==> src/rtl/wb_arbiter.sv <==
`default_nettype none
// ============================================================================
// Module   : wb_arbiter
// Brief    : Writeback arbiter ahead of the 16x16 register file. Merges ALU
//            results and buffered load returns onto the one write port.
//            ALU wins by default, but it is held off after STARVE_LIMIT
//            consecutive wins while loads are waiting. A 16-entry
//            pending-load scoreboard reports the busy state of rs1/rs2.
//            Optional macro WB_PERF_EN adds the saturating stall counters
//            ld_stall_cnt and alu_stall_cnt.
// Revision : 1.0 - initial release
// ============================================================================
module wb_arbiter #(
    parameter int LD_FIFO_DEPTH = 4,
    parameter int STARVE_LIMIT  = 3
) (
    input  logic        clk,
    input  logic        rst_n,
    input  logic        alu_valid,
    output logic        alu_ready,
    input  logic [3:0]  alu_rd,
    input  logic [15:0] alu_data,
    input  logic        ld_valid,
    output logic        ld_ready,
    input  logic [3:0]  ld_rd,
    input  logic [15:0] ld_data,
    input  logic        ld_issue,
    input  logic [3:0]  ld_issue_rd,
    input  logic [3:0]  rs1,
    input  logic [3:0]  rs2,
    output logic        rs1_busy,
    output logic        rs2_busy,
`ifdef WB_PERF_EN
    output logic [15:0] ld_stall_cnt,
    output logic [15:0] alu_stall_cnt,
`endif
    output logic        wb_we,
    output logic [3:0]  wb_rd,
    output logic [15:0] wb_data
);

    localparam int c_PTR_W = $clog2(LD_FIFO_DEPTH);
    localparam int c_CNT_W = c_PTR_W + 1;
    localparam int c_STV_W = (STARVE_LIMIT < 1) ? 1 : $clog2(STARVE_LIMIT + 1);

    localparam logic [c_CNT_W-1:0] c_DEPTH = c_CNT_W'(LD_FIFO_DEPTH);
    localparam logic [c_STV_W-1:0] c_LIMIT = c_STV_W'(STARVE_LIMIT);

    // Which source drives the write port this cycle
    typedef enum logic [1:0] {
        SEL_NONE = 2'd0,
        SEL_ALU  = 2'd1,
        SEL_POP  = 2'd2,
        SEL_BYP  = 2'd3
    } sel_e;

    logic [19:0]        mem_q [LD_FIFO_DEPTH];
    logic [c_PTR_W-1:0] rd_ptr_q, rd_ptr_d;
    logic [c_PTR_W-1:0] wr_ptr_q, wr_ptr_d;
    logic [c_CNT_W-1:0] count_q, count_d;
    logic [c_STV_W-1:0] starve_q, starve_d;
    logic [15:0]        busy_q, busy_d;
    logic               wb_we_q, wb_we_d;
    logic [3:0]         wb_rd_q, wb_rd_d;
    logic [15:0]        wb_data_q, wb_data_d;

    sel_e               sel;
    logic               fifo_empty;
    logic               fifo_full;
    logic               push;
    logic               pop;
    logic [3:0]         head_rd;
    logic [15:0]        head_data;

    assign fifo_empty = (count_q == '0);
    assign fifo_full  = (count_q == c_DEPTH);
    assign head_rd    = mem_q[rd_ptr_q][19:16];
    assign head_data  = mem_q[rd_ptr_q][15:0];

    assign ld_ready   = !fifo_full;
    assign rs1_busy   = (rs1 != 4'd0) && busy_q[rs1];
    assign rs2_busy   = (rs2 != 4'd0) && busy_q[rs2];
    assign wb_we      = wb_we_q;
    assign wb_rd      = wb_rd_q;
    assign wb_data    = wb_data_q;

    // Source selection, starvation tracking and writeback next-state
    always_comb begin
        sel       = SEL_NONE;
        alu_ready = 1'b1;
        starve_d  = '0;
        wb_rd_d   = wb_rd_q;
        wb_data_d = wb_data_q;
        wb_we_d   = 1'b0;
        if (!fifo_empty && (starve_q == c_LIMIT)) begin
            sel       = SEL_POP;
            alu_ready = 1'b0;
        end else if (alu_valid) begin
            sel      = SEL_ALU;
            starve_d = fifo_empty ? '0 : starve_q + c_STV_W'(1);
        end else if (!fifo_empty) begin
            sel = SEL_POP;
        end else if (ld_valid) begin
            sel = SEL_BYP;
        end

        case (sel)
            SEL_ALU: begin
                wb_rd_d   = alu_rd;
                wb_data_d = alu_data;
                wb_we_d   = (alu_rd != 4'd0);
            end
            SEL_POP: begin
                wb_rd_d   = head_rd;
                wb_data_d = head_data;
                wb_we_d   = (head_rd != 4'd0);
            end
            SEL_BYP: begin
                wb_rd_d   = ld_rd;
                wb_data_d = ld_data;
                wb_we_d   = (ld_rd != 4'd0);
            end
            default: ;
        endcase
    end

    // FIFO pointer and occupancy next-state; a bypassed load is never pushed
    always_comb begin
        pop      = (sel == SEL_POP);
        push     = ld_valid && !fifo_full && (sel != SEL_BYP);
        rd_ptr_d = pop  ? rd_ptr_q + c_PTR_W'(1) : rd_ptr_q;
        wr_ptr_d = push ? wr_ptr_q + c_PTR_W'(1) : wr_ptr_q;
        count_d  = count_q + (push ? c_CNT_W'(1) : '0) - (pop ? c_CNT_W'(1) : '0);
    end

    // Scoreboard: clear on load selection first, so a same-register issue wins
    always_comb begin
        busy_d = busy_q;
        if (sel == SEL_POP) begin
            busy_d[head_rd] = 1'b0;
        end else if (sel == SEL_BYP) begin
            busy_d[ld_rd] = 1'b0;
        end
        if (ld_issue && (ld_issue_rd != 4'd0)) begin
            busy_d[ld_issue_rd] = 1'b1;
        end
    end

    // Control state and registered writeback outputs
    always_ff @(posedge clk or negedge rst_n) begin
        if (!rst_n) begin
            rd_ptr_q  <= '0;
            wr_ptr_q  <= '0;
            count_q   <= '0;
            starve_q  <= '0;
            busy_q    <= '0;
            wb_we_q   <= 1'b0;
            wb_rd_q   <= 4'd0;
            wb_data_q <= 16'd0;
        end else begin
            rd_ptr_q  <= rd_ptr_d;
            wr_ptr_q  <= wr_ptr_d;
            count_q   <= count_d;
            starve_q  <= starve_d;
            busy_q    <= busy_d;
            wb_we_q   <= wb_we_d;
            wb_rd_q   <= wb_rd_d;
            wb_data_q <= wb_data_d;
        end
    end

    // FIFO storage; contents are don't-care while the occupancy says empty
    always_ff @(posedge clk) begin
        if (push) begin
            mem_q[wr_ptr_q] <= {ld_rd, ld_data};
        end
    end

`ifdef WB_PERF_EN
    logic [15:0] ld_stall_q, ld_stall_d;
    logic [15:0] alu_stall_q, alu_stall_d;

    // Saturating stall counters
    always_comb begin
        ld_stall_d  = ld_stall_q;
        alu_stall_d = alu_stall_q;
        if (ld_valid && !ld_ready && (ld_stall_q != 16'hFFFF)) begin
            ld_stall_d = ld_stall_q + 16'd1;
        end
        if (alu_valid && !alu_ready && (alu_stall_q != 16'hFFFF)) begin
            alu_stall_d = alu_stall_q + 16'd1;
        end
    end

    // Stall counter registers
    always_ff @(posedge clk or negedge rst_n) begin
        if (!rst_n) begin
            ld_stall_q  <= 16'd0;
            alu_stall_q <= 16'd0;
        end else begin
            ld_stall_q  <= ld_stall_d;
            alu_stall_q <= alu_stall_d;
        end
    end

    assign ld_stall_cnt  = ld_stall_q;
    assign alu_stall_cnt = alu_stall_q;
`endif

endmodule
`default_nettype wire

==> config.mk <==
export PLATFORM = asap7
export DESIGN_NAME = wb_arbiter
export DESIGN_NICKNAME = d
export VERILOG_FILES = /design/src/rtl/wb_arbiter.sv
export SDC_FILE = /design/constraint.sdc
export NUM_CORES = 1
export LEC_CHECK = 0
export BUFFER_PORTS_ARGS = -buffer_cell BUFx2_ASAP7_75t_R
export CAP_MARGIN = 40
export CORE_UTILIZATION = 40
export CORNER = WC
export DETAILED_ROUTE_END_ITERATION = 8
export PLACE_DENSITY = 0.67
export RECOVER_POWER = 25
export SLEW_MARGIN = 0
export SYNTH_ARGS = -nofsm -noshare
export SYNTH_HDL_FRONTEND = slang
export SYNTH_SLANG_ARGS = --single-unit
==> constraint.sdc <==
# times in ps, capacitances in fF
create_clock -name clk -period 1340 [get_ports clk]
set_clock_uncertainty 20 [all_clocks]
set_input_delay 67 -clock clk [delete_from_list [all_inputs] [get_ports clk]]
set_output_delay 67 -clock clk [all_outputs]
set_load 1 [all_outputs]
==> impl_summary.log, run 1 <==
INFO  metric status = complete, no violations
INFO  metric hold-worst-slack = 3.26 ps
INFO  metric critical_path_maximum_fanout = 23
INFO  metric cp_most_frequent_cell = BUFx2
INFO  metric globalplace.congestion = 0.593
INFO  metric synth.ff_latch_count = 125
INFO  metric route.detailed.wl_per_inst = 2.06 um
INFO  metric synth_cell_type_count = 39
INFO  metric postSynth.topFlopCell = DFFHQNx1
INFO  metric via_count = 7629
INFO  metric postCtsHoldBufs = 53
INFO  metric drc_errors = 0
INFO  metric powerDensity = 4490 nW/um^2
INFO  metric report.final.slew_viol_count = 0
INFO  metric tritoncts = built
INFO  metric synth-warning-count = 1
INFO  metric worst_slew_margin_rel = 17.0%
INFO  metric timing.setup.tns = 0 ps
INFO  metric unrepaired_setup_endpoints_after_global_routing = no
INFO  metric num-nets-final = 1006
INFO  metric worstHoldPathType = primary input to register
INFO  metric crit_path_start_kind = register
INFO  metric synth.cell_area = 101 sq um
INFO  metric power.static_leakage = 1190 nW
INFO  metric grt_pass1_wl = 3490 um
INFO  metric fillcell_total = 1278
INFO  metric floorplan.core_area = 249 sq um
INFO  metric cts-root-to-sink-buffers = 2
INFO  metric async_set_or_reset_flop_fraction_in_the_synthesized_netlist = 36.0%
INFO  metric setup_viol = 0
INFO  metric dpl.hpwl = 1520 um
INFO  metric worstMarginPinSlew = 266 ps
INFO  metric cts_setup_buffers = 0
INFO  metric drt-pass1-iter-count = 4
INFO  metric die_area = 321 sq um
INFO  metric clock-root-buffer = BUFx4
INFO  metric ios = 82
INFO  metric critical_path.max_stage_delay = 83 ps
INFO  metric power = 0.529 mW
INFO  metric die-height = 17.9 um
INFO  metric globalRouteTotalUtil = 8.47%
INFO  metric postRouteAntennaNets = 0
INFO  metric maxClockFrequency = 1.58 GHz
INFO  metric timing.setup.critical_path_class = register to register
INFO  metric seq_area_frac_synth = 39.9%
INFO  metric grt_overflow_total = 0
INFO  metric chipWidth = 17.9 um
INFO  metric synth_cells = 796
INFO  metric numClockSinks = 125
INFO  metric antenna_cells = 0
INFO  metric fin_crit = 631 ps
INFO  metric initial_core_util = 40.7%
INFO  metric period_share = 47.1%
INFO  metric cts.clk_slew.worst_paths = 22 ps
INFO  metric cts.repair.resized = 0
INFO  metric worst_path_max_delay_cell = OA211x2
INFO  metric grt_pass1_vias = 6782
INFO  metric cts_max_level = 4
INFO  metric worstPathRequired = 1434 ps
INFO  metric worstPathCellList = BUFx2, INVx1, BUFx2, OA211x2, OR3x1, OR3x1, AO22x2, BUFx2
INFO  metric placementRows = 58
INFO  metric routed_wirelength = 2220 um
INFO  metric mean_number_of_vias_per_cell = 7.09
INFO  metric max-vdd-ir-drop = 1.66 mV
INFO  metric syn_area_per_cell = 0.127 sq um
INFO  metric layout_commonest_cell = BUFx2
INFO  metric top_library_cells_by_usage_in_the_layout_fill_and_taps_aside = 145 x BUFx2, 123 x AO21x1, 89 x INVx1
INFO  metric post_route_cells_drive_above_1_share = 34.5%
INFO  metric clock_latency_late_sink = 124 ps
INFO  metric arrival = 725 ps
INFO  metric area_growth = 16.4%
INFO  metric max_capacitance_violation_count = 0
INFO  metric endpoint_kind = register
INFO  metric number_of_i_o_port_buffers = 81
INFO  metric cts_buffer_count = 17
INFO  metric hold_viol_final = 0
INFO  metric drt_iter0_markers = 134
INFO  metric seq_area = 40.4 sq um
INFO  metric maximum_number_of_pins_on_one_net_before_global_route_repair = 68
INFO  metric multi_input_combinational_cell_area = 51.9 sq um
[stage by stage]
step	setup WS [ps]	area, sq um	util, %	instances
after floorplan	901	103	-	840
after global placement	694	108	43.6	990
after detailed placement	692	108	43.6	990
after CTS	710	118	47.3	1074
after global routing	685	118	47.4	1076
final	709	118	47.4	1076
[critical path: cells and delay by family (launching register included)]
kind	cells	cell delay, ps
AO/OA/AOI/OAI	2	125
buffers and inverters	4	270
flip-flops	1	79
AND/OR/NAND/NOR	2	121
[area by class of cell]
class	count	share of cell area (%)
multi-input cells	523	44.1
clock buffers	21	3.68
flip-flops and latches	125	34.3
clock inverters	10	0.978
well taps	116	2.87
repair buffers	146	9.07
tie cells	45	1.67
inverters	90	3.39
[report_power, final]
part           internal, mW  total (mW)  switching (mW)
sequential            0.163       0.191          0.0278
combinational         0.127       0.243           0.115
clock                0.0563      0.0947          0.0383
[worst paths after layout]
path | start | end | slack, ps | cells after the start
worst max-delay path | rd_ptr_q[1] | busy_q[1] | 709 | 8
worst min-delay path | ld_issue_rd[2] | busy_q[11] | 3 | 4
worst max register to register | rd_ptr_q[1] | busy_q[1] | 709 | 8
worst min register to register | mem_q[3][18] | mem_q[3][18] | 69 | 1
max in group asynchronous | rst_n | wb_data[12] | 1173 | 5
min in group asynchronous | rst_n | busy_q[7] | 23 | 5
[cell families (layout without fill, tap and decap cells)]
| family | count (synthesis) | after routing | synth area share [%] |
|---|---|---|---|
| other cells | 1 | 45 | 0.0432 |
| flops | 125 | 125 | 39.9 |
| compound gates | 259 | 259 | 27.0 |
| fa+ha+maj | 1 | 1 | 0.202 |
| xor+xnor | 9 | 9 | 1.43 |
| simple gates | 254 | 254 | 22.6 |
| buf+inv | 147 | 267 | 8.75 |
[flip-flops by register name, summed over array words and instances (netlist names)]
register and cells:
wb_rd 4, rd_ptr_q 2, busy_q 15, starve_q 2, count_q 3, wb_data 16, wb_we 1, mem_q 80
wr_ptr_q 2
[cell usage after synthesis, types with 3 or more instances]
cell	number	area, sq um
XNOR2x2	7	1.12
INVx1	89	3.89
AOI21x1	17	1.98
DFFASRHQNx1	45	17.1
AO211x2	6	1.40
NAND2x1	58	5.07
AND4x1	3	0.306
AND3x1	62	5.42
OA211x2	51	5.95
BUFx3	6	0.525
OA21x2	40	4.08
DFFHQNx1	80	23.3
NOR2x1	48	4.20
AO22x1	3	0.394
BUFx2	45	3.28
AO22x2	8	1.17
OR4x1	25	2.55
AND2x2	28	2.45
OR2x2	7	0.612
OR5x1	3	0.350
AO21x1	123	10.8
OR3x1	16	1.40
OAI21x1	3	0.350
AOI211x1	4	0.700
[per-layer routing]
layer,global-route usage (%),wire length (um)
M6,0,0
M5,2.58,67
M7,0.106,2
M3,15.5,1010
M4,2.13,241
M2,21.4,898
(Power assumes the default switching activity.)
==> run 2: changes to the inputs <==
==> constraint.sdc (replaced) <==
# times in ps, capacitances in fF
create_clock -name clk -period 640 [get_ports clk]
set_clock_uncertainty 20 [all_clocks]
set_input_delay 32 -clock clk [delete_from_list [all_inputs] [get_ports clk]]
set_output_delay 32 -clock clk [all_outputs]
set_load 1 [all_outputs]
==> impl_summary.log, run 2 (synthesis results as in run 1) <==
INFO  metric rr_startpoint = rd_ptr_q[1]
INFO  metric grt_util_m3 = 17.8% (+2.3 points)
INFO  metric period_share = 88.6% (+42 points)
INFO  metric maximum_number_of_pins_on_one_net_before_global_route_repair = 67 (-1.5%)
INFO  metric fin_crit = 567 ps (-63.9 ps)
INFO  metric use_m4 = 2.03% (-0.097 points)
INFO  metric critical_path.max_stage_delay = 148 ps (+65 ps)
INFO  metric die_area = 321 sq um (unchanged)
INFO  metric worstHoldEndpoint = wb_data[2]
INFO  metric report.final.slew_viol_count = 0 (unchanged)
INFO  metric max_flop_register = mem_q
INFO  metric timing.setup.critical_path_class = register to register
INFO  metric timing.setup.tns = 0 ps (unchanged)
INFO  metric floorplan.core_area = 249 sq um (unchanged)
INFO  metric num-nets-final = 1094 (+8.7%)
INFO  metric rr_endpoint = wb_rd[0]
INFO  metric tritoncts = built
INFO  metric worstHoldPathType = primary input to register
INFO  metric status = complete, no violations
INFO  metric hold_path_startpoint = alu_data[2]
INFO  metric gr-usage-m2 = 21.7% (+0.31 points)
INFO  metric unrepaired_setup_endpoints_after_global_routing = no
INFO  metric crit_path_start_kind = register
INFO  metric worstMarginPinSlew = 246 ps (-19.5 ps)
INFO  metric grt_most_used_layer = M2
INFO  metric drt-pass1-iter-count = 4 (unchanged)
INFO  metric worstPathCellList = INVx1, OA211x2, OR3x1, AO222x2, AND2x4, BUFx2
INFO  metric grt_pass1_vias = 7413 (+9.3%)
INFO  metric cts_max_level = 4 (unchanged)
INFO  metric clock-root-buffer = BUFx4
INFO  metric utilization = 50.2% (+2.9 points)
INFO  metric post_route_cells_drive_above_1_share = 40.0% (+5.6 points)
INFO  metric arrival = 661 ps (-64 ps)
INFO  metric hold_viol_final = 0 (unchanged)
INFO  metric number_of_i_o_port_buffers = 81 (unchanged)
INFO  metric die-height = 17.9 um (unchanged)
INFO  metric chipWidth = 17.9 um (unchanged)
INFO  metric powerDensity = 9180 nW/um^2 (+100%)
INFO  metric globalRouteTotalUtil = 9.03% (+0.56 points)
INFO  metric postRouteAntennaNets = 0 (unchanged)
INFO  metric drc_errors = 0 (unchanged)
INFO  metric setup_viol = 0 (unchanged)
INFO  metric dpl.hpwl = 1600 um (+5.0%)
INFO  metric critical_path_maximum_fanout = 13 (-43%)
INFO  metric ios = 82 (unchanged)
INFO  metric area_growth = 23.4%
INFO  metric max-vdd-ir-drop = 3.33 mV (+100%)
INFO  metric grt_overflow_total = 0 (unchanged)
INFO  metric antenna_cells = 0 (unchanged)
INFO  metric routed_wirelength = 2390 um (+7.7%)
INFO  metric numClockSinks = 125 (unchanged)
INFO  metric layout_commonest_cell = BUFx2
INFO  metric fillcell_total = 1305 (+2.1%)
INFO  metric mean_number_of_vias_per_cell = 6.95 (-1.9%)
INFO  metric slack_of_the_worst_reg_to_reg_path = 73 ps (-636 ps)
INFO  metric endpoint_kind = register
INFO  metric drt_iter0_markers = 199 (+49%)
INFO  metric number_of_flip_flops_under_the_largest_register_name = 80 (unchanged)
INFO  metric max_capacitance_violation_count = 0 (unchanged)
INFO  metric placementRows = 58 (unchanged)
INFO  metric cts.clk_slew.worst_paths = 23 ps (about the same)
INFO  metric cts_buffer_count = 17 (unchanged)
INFO  metric critPathBufInv = 2 (-2)
INFO  metric worst_hold_path.num_cells = 5 (+1)
INFO  metric clock_latency_late_sink = 125 ps (about the same)
INFO  metric reg2regPathDepth = 6 (-2)
INFO  metric power = 1.15 mW (+120%)
INFO  metric worst_slew_margin_rel = 23.1% (+6.1 points)
INFO  metric via_count = 8102 (+6.2%)
INFO  metric timing.critical_path.max_delay_family = compound AO/OA/AOI/OAI gates
INFO  metric maxClockFrequency = 1.76 GHz (+11%)
INFO  metric route.detailed.wl_per_inst = 2.05 um (-0.51%)
INFO  metric cts-root-to-sink-buffers = 2 (unchanged)
INFO  metric top_library_cells_by_usage_in_the_layout_fill_and_taps_aside = 228 x BUFx2, 123 x AO21x1, 89 x INVx1
INFO  metric worst_path_max_delay_cell = DFFASRHQNx1
INFO  metric worstPathRequired = 733 ps (-700 ps)
INFO  metric grt_pass1_wl = 3720 um (+6.7%)
INFO  metric initial_core_util = 40.7% (unchanged)
INFO  metric power.static_leakage = 1300 nW (+8.8%)
INFO  metric globalplace.congestion = 0.599 (+1.0%)
## run 2: cell count changes in the layout (fill, tap and decap cells not counted), sizes merged
cell,change
INV,+1
BUF,+87
CKINVDC,+1
## run 2: final cells by class
type | instances | area (sq um) | area share, %
Multi-Input combinational cell | 523 | 51.9 | 41.5
Tie cell | 45 | 1.97 | 1.58
Inverter | 90 | 3.99 | 3.20
Clock buffer | 20 | 4.32 | 3.46
Tap cell | 116 | 3.38 | 2.71
Clock inverter | 12 | 1.63 | 1.31
Timing Repair Buffer | 234 | 17.3 | 13.9
Sequential cell | 125 | 40.4 | 32.3
## run 2: layer usage
metal	routed length (um)	vias up
M6	0	2
M2	935	4362
M5	67	2
M4	246	70
M3	1140	499
M7	0	-
M1	-	3167
## run 2: how the worst max path moves through the flow
stage	startpoint	to	slack, ps	cells after the start
finish	rd_ptr_q[1]	wb_rd[0]	73	6
global route	rd_ptr_q[1]	busy_q[11]	61	7
CTS	rd_ptr_q[1]	wb_rd[0]	84	6
detailed placement	rd_ptr_q[1]	busy_q[12]	104	6
global placement	rd_ptr_q[1]	busy_q[12]	107	6
floorplan	count_q[1]	count_q[2]	201	7
## run 2: per-stage QoR
step | cells | hold slack (ps) | area [sq um] | setup WS (ps)
floorplan | 840 | -16.2 | 103 | 201
global placement | 999 | 49.9 | 109 | 107
detailed placement | 999 | 50.9 | 109 | 104
CTS | 1164 | 0.149 | 125 | 83.8
global route | 1165 | 0.627 | 125 | 60.6
finish | 1165 | 3.83 | 125 | 72.9
## run 2: timing repair
action | in CTS | in global routing
setup buffers | 0 | 0
endpoints found under the hold margin | 142 | 1
hold buffers | 133 | 1
gates resized for setup | 0 | 0
## run 2: power by group
part	switching [mW]	internal, mW	total [mW]
clock network	0.0843	0.121	0.206
registers	0.0606	0.342	0.402
logic	0.248	0.289	0.538
## run 2: tightest hold or removal path, stage by stage
cell and delay, ps:
BUFx2 23, BUFx2 26, OA21x2 34, AO21x1 28, AND2x2 28
==> run 3: changes to the inputs <==
==> constraint.sdc (replaced) <==
# times in ps, capacitances in fF
create_clock -name clk -period 640 [get_ports clk]
set_clock_uncertainty 20 [all_clocks]
set_input_delay 128 -clock clk [delete_from_list [all_inputs] [get_ports clk]]
set_output_delay 128 -clock clk [all_outputs]
set_load 1 [all_outputs]
==> impl_summary.log, run 3 (synthesis results as in run 1) <==
INFO  metric dr_wl_m4 = 205 um (-17%)
INFO  metric place_area = 109 sq um (+0.19%)
INFO  metric area_of_all_placed_cells_without_fillers = 116 sq um (-7.5%)
INFO  metric timing.setup.critical_path_class = register to output port
INFO  metric hold-worst-slack = 18.4 ps (+14.5 ps)
INFO  metric grt_overflow_total = 0 (unchanged)
INFO  metric cts-root-to-sink-buffers = 2 (unchanged)
INFO  metric maximum_number_of_pins_on_one_net_before_global_route_repair = 46 (-31%)
INFO  metric unrepaired_setup_endpoints_after_global_routing = no
INFO  metric num-nets-final = 963 (-12%)
INFO  metric antenna_cells = 0 (unchanged)
INFO  metric setup_slack = 49.2 ps (-23.7 ps)
INFO  metric cts_buffer_count = 17 (unchanged)
INFO  metric endpoint_kind = output port
INFO  metric period_share = 92.3% (+3.7 points)
INFO  metric clock-root-buffer = BUFx4
INFO  metric worst_slew_margin_rel = 28.5% (+5.4 points)
INFO  metric chipWidth = 17.9 um (unchanged)
INFO  metric setup_viol = 0 (unchanged)
INFO  metric post_route_cells_drive_above_1_share = 31.5% (-8.6 points)
INFO  metric via_count = 7421 (-8.4%)
INFO  metric floorplan.core_area = 249 sq um (unchanged)
INFO  metric die-height = 17.9 um (unchanged)
INFO  metric mean_number_of_vias_per_cell = 7.18 (+3.2%)
INFO  metric cts_max_level = 4 (unchanged)
INFO  metric placementRows = 58 (unchanged)
INFO  metric status = complete, no violations
INFO  metric fin_crit = 591 ps (+23.7 ps)
INFO  metric arrival = 443 ps (-218 ps)
INFO  metric grt_pass1_wl = 3390 um (-8.8%)
INFO  metric tritoncts = built
INFO  metric power.static_leakage = 1170 nW (-9.4%)
INFO  metric dpl.hpwl = 1540 um (-3.7%)
INFO  metric die_area = 321 sq um (unchanged)
INFO  metric layout_commonest_cell = AO21x1
INFO  metric ios = 82 (unchanged)
INFO  metric cts.repair.resized = 0 (unchanged)
INFO  metric fillcell_total = 1292 (-1.0%)
INFO  metric max-vdd-ir-drop = 3.62 mV (+8.5%)
INFO  metric worstHoldPathType = primary input to asynchronous set/reset pin
INFO  metric postRouteAntennaNets = 0 (unchanged)
INFO  metric top_library_cells_by_usage_in_the_layout_fill_and_taps_aside = 123 x AO21x1, 95 x BUFx2, 89 x INVx1
INFO  metric maxClockFrequency = 1.69 GHz (-4.0%)
INFO  metric critical_path_maximum_fanout = 3 (-10)
INFO  metric route.layer.m2.wl = 924 um (-1.2%)
INFO  metric globalplace.congestion = 0.589 (-1.6%)
INFO  metric globalRouteTotalUtil = 8.28% (-0.75 points)
INFO  metric cts.clk_slew.worst_paths = 22 ps (about the same)
INFO  metric wl_m3 = 993 um (-13%)
INFO  metric max_capacitance_violation_count = 0 (unchanged)
INFO  metric max_flop_register = mem_q
INFO  metric grt_pass1_vias = 6652 (-10%)
INFO  metric drc_errors = 0 (unchanged)
INFO  metric drt_iter0_markers = 183 (-8.0%)
INFO  metric clock_latency_late_sink = 125 ps (about the same)
INFO  metric powerDensity = 9700 nW/um^2 (+5.7%)
INFO  metric routed_wirelength = 2190 um (-8.1%)
INFO  metric route.detailed.wl_per_inst = 2.12 um (+3.5%)
INFO  metric drt-pass1-iter-count = 4 (unchanged)
INFO  metric report.final.slew_viol_count = 0 (unchanged)
INFO  metric initial_core_util = 40.7% (unchanged)
INFO  metric number_of_flip_flops_under_the_largest_register_name = 80 (unchanged)
INFO  metric place_inst = 1001 (+0.20%)
INFO  metric numClockSinks = 125 (unchanged)
INFO  metric instances_no_fill = 1034 (-11%)
INFO  metric number_of_i_o_port_buffers = 81 (unchanged)
INFO  metric highest_layer = M5
INFO  metric worstMarginPinSlew = 229 ps (-17.4 ps)
INFO  metric pre_cts_slack = 98.2 ps (-5.47 ps)
INFO  metric timing.setup.tns = 0 ps (unchanged)
INFO  metric hold_viol_final = 0 (unchanged)
INFO  metric utilization = 46.5% (-3.8 points)
INFO  metric worstPathRequired = 492 ps (-241 ps)
INFO  metric power = 1.12 mW (-2.2%)
INFO  metric area_growth = 14.2%
INFO  metric crit_path_start_kind = register
run 3: worst max-delay path, cell delays in order (launching register included):
cell and delay (ps):
DFFASRHQNx1 113, NAND2x1 21, OA211x2 56, OR3x1 44, OA21x2 26, AO21x1 30, BUFx2 29
run 3: power by group:
group / total [mW] / switching (mW) / leakage (nW) / internal, mW
clock: 0.211 / 0.0846 / 115 / 0.127
sequential: 0.402 / 0.0605 / 351 / 0.341
combinational: 0.507 / 0.241 / 708 / 0.265
total: 1.12 / 0.386 / 1170 / 0.733
run 3: final cells by class:
class / count / area (sq um) / area share [%]
Tap cell: 116 / 3.38 / 2.93
Tie cell: 45 / 1.97 / 1.70
Inverter: 90 / 3.99 / 3.46
Timing Repair Buffer: 103 / 7.83 / 6.78
Multi-Input combinational cell: 523 / 51.9 / 44.9
Clock inverter: 11 / 1.55 / 1.34
Sequential cell: 125 / 40.4 / 34.9
Clock buffer: 21 / 4.56 / 3.95
run 3: path summary, 6_finish.rpt:
path	from	end	slack (ps)	depth (start not counted)
worst max-delay path	busy_q[5]	rs2_busy	49	6
worst min-delay path	rst_n	busy_q[1]	18	2
worst max register to register	rd_ptr_q[1]	busy_q[12]	106	6
worst min register to register	mem_q[1][19]	mem_q[1][19]	71	1
max in group asynchronous	rst_n	wb_data[5]	407	3
min in group clk	alu_valid	starve_q[0]	19	2
run 3: layer usage:
layer  vias to the layer above  GRT usage (%)
M4                          67           2.13
M6                           0              0
M7                           -              0
M3                         411           15.4
M5                           0           2.62
M1                        2905              -
M2                        4038           20.6
run 3: timing repair:
action	in CTS	in global routing
setup buffers	0	0
endpoints found under the setup margin	0	0
hold buffers	1	0
hold endpoints to repair	17	0
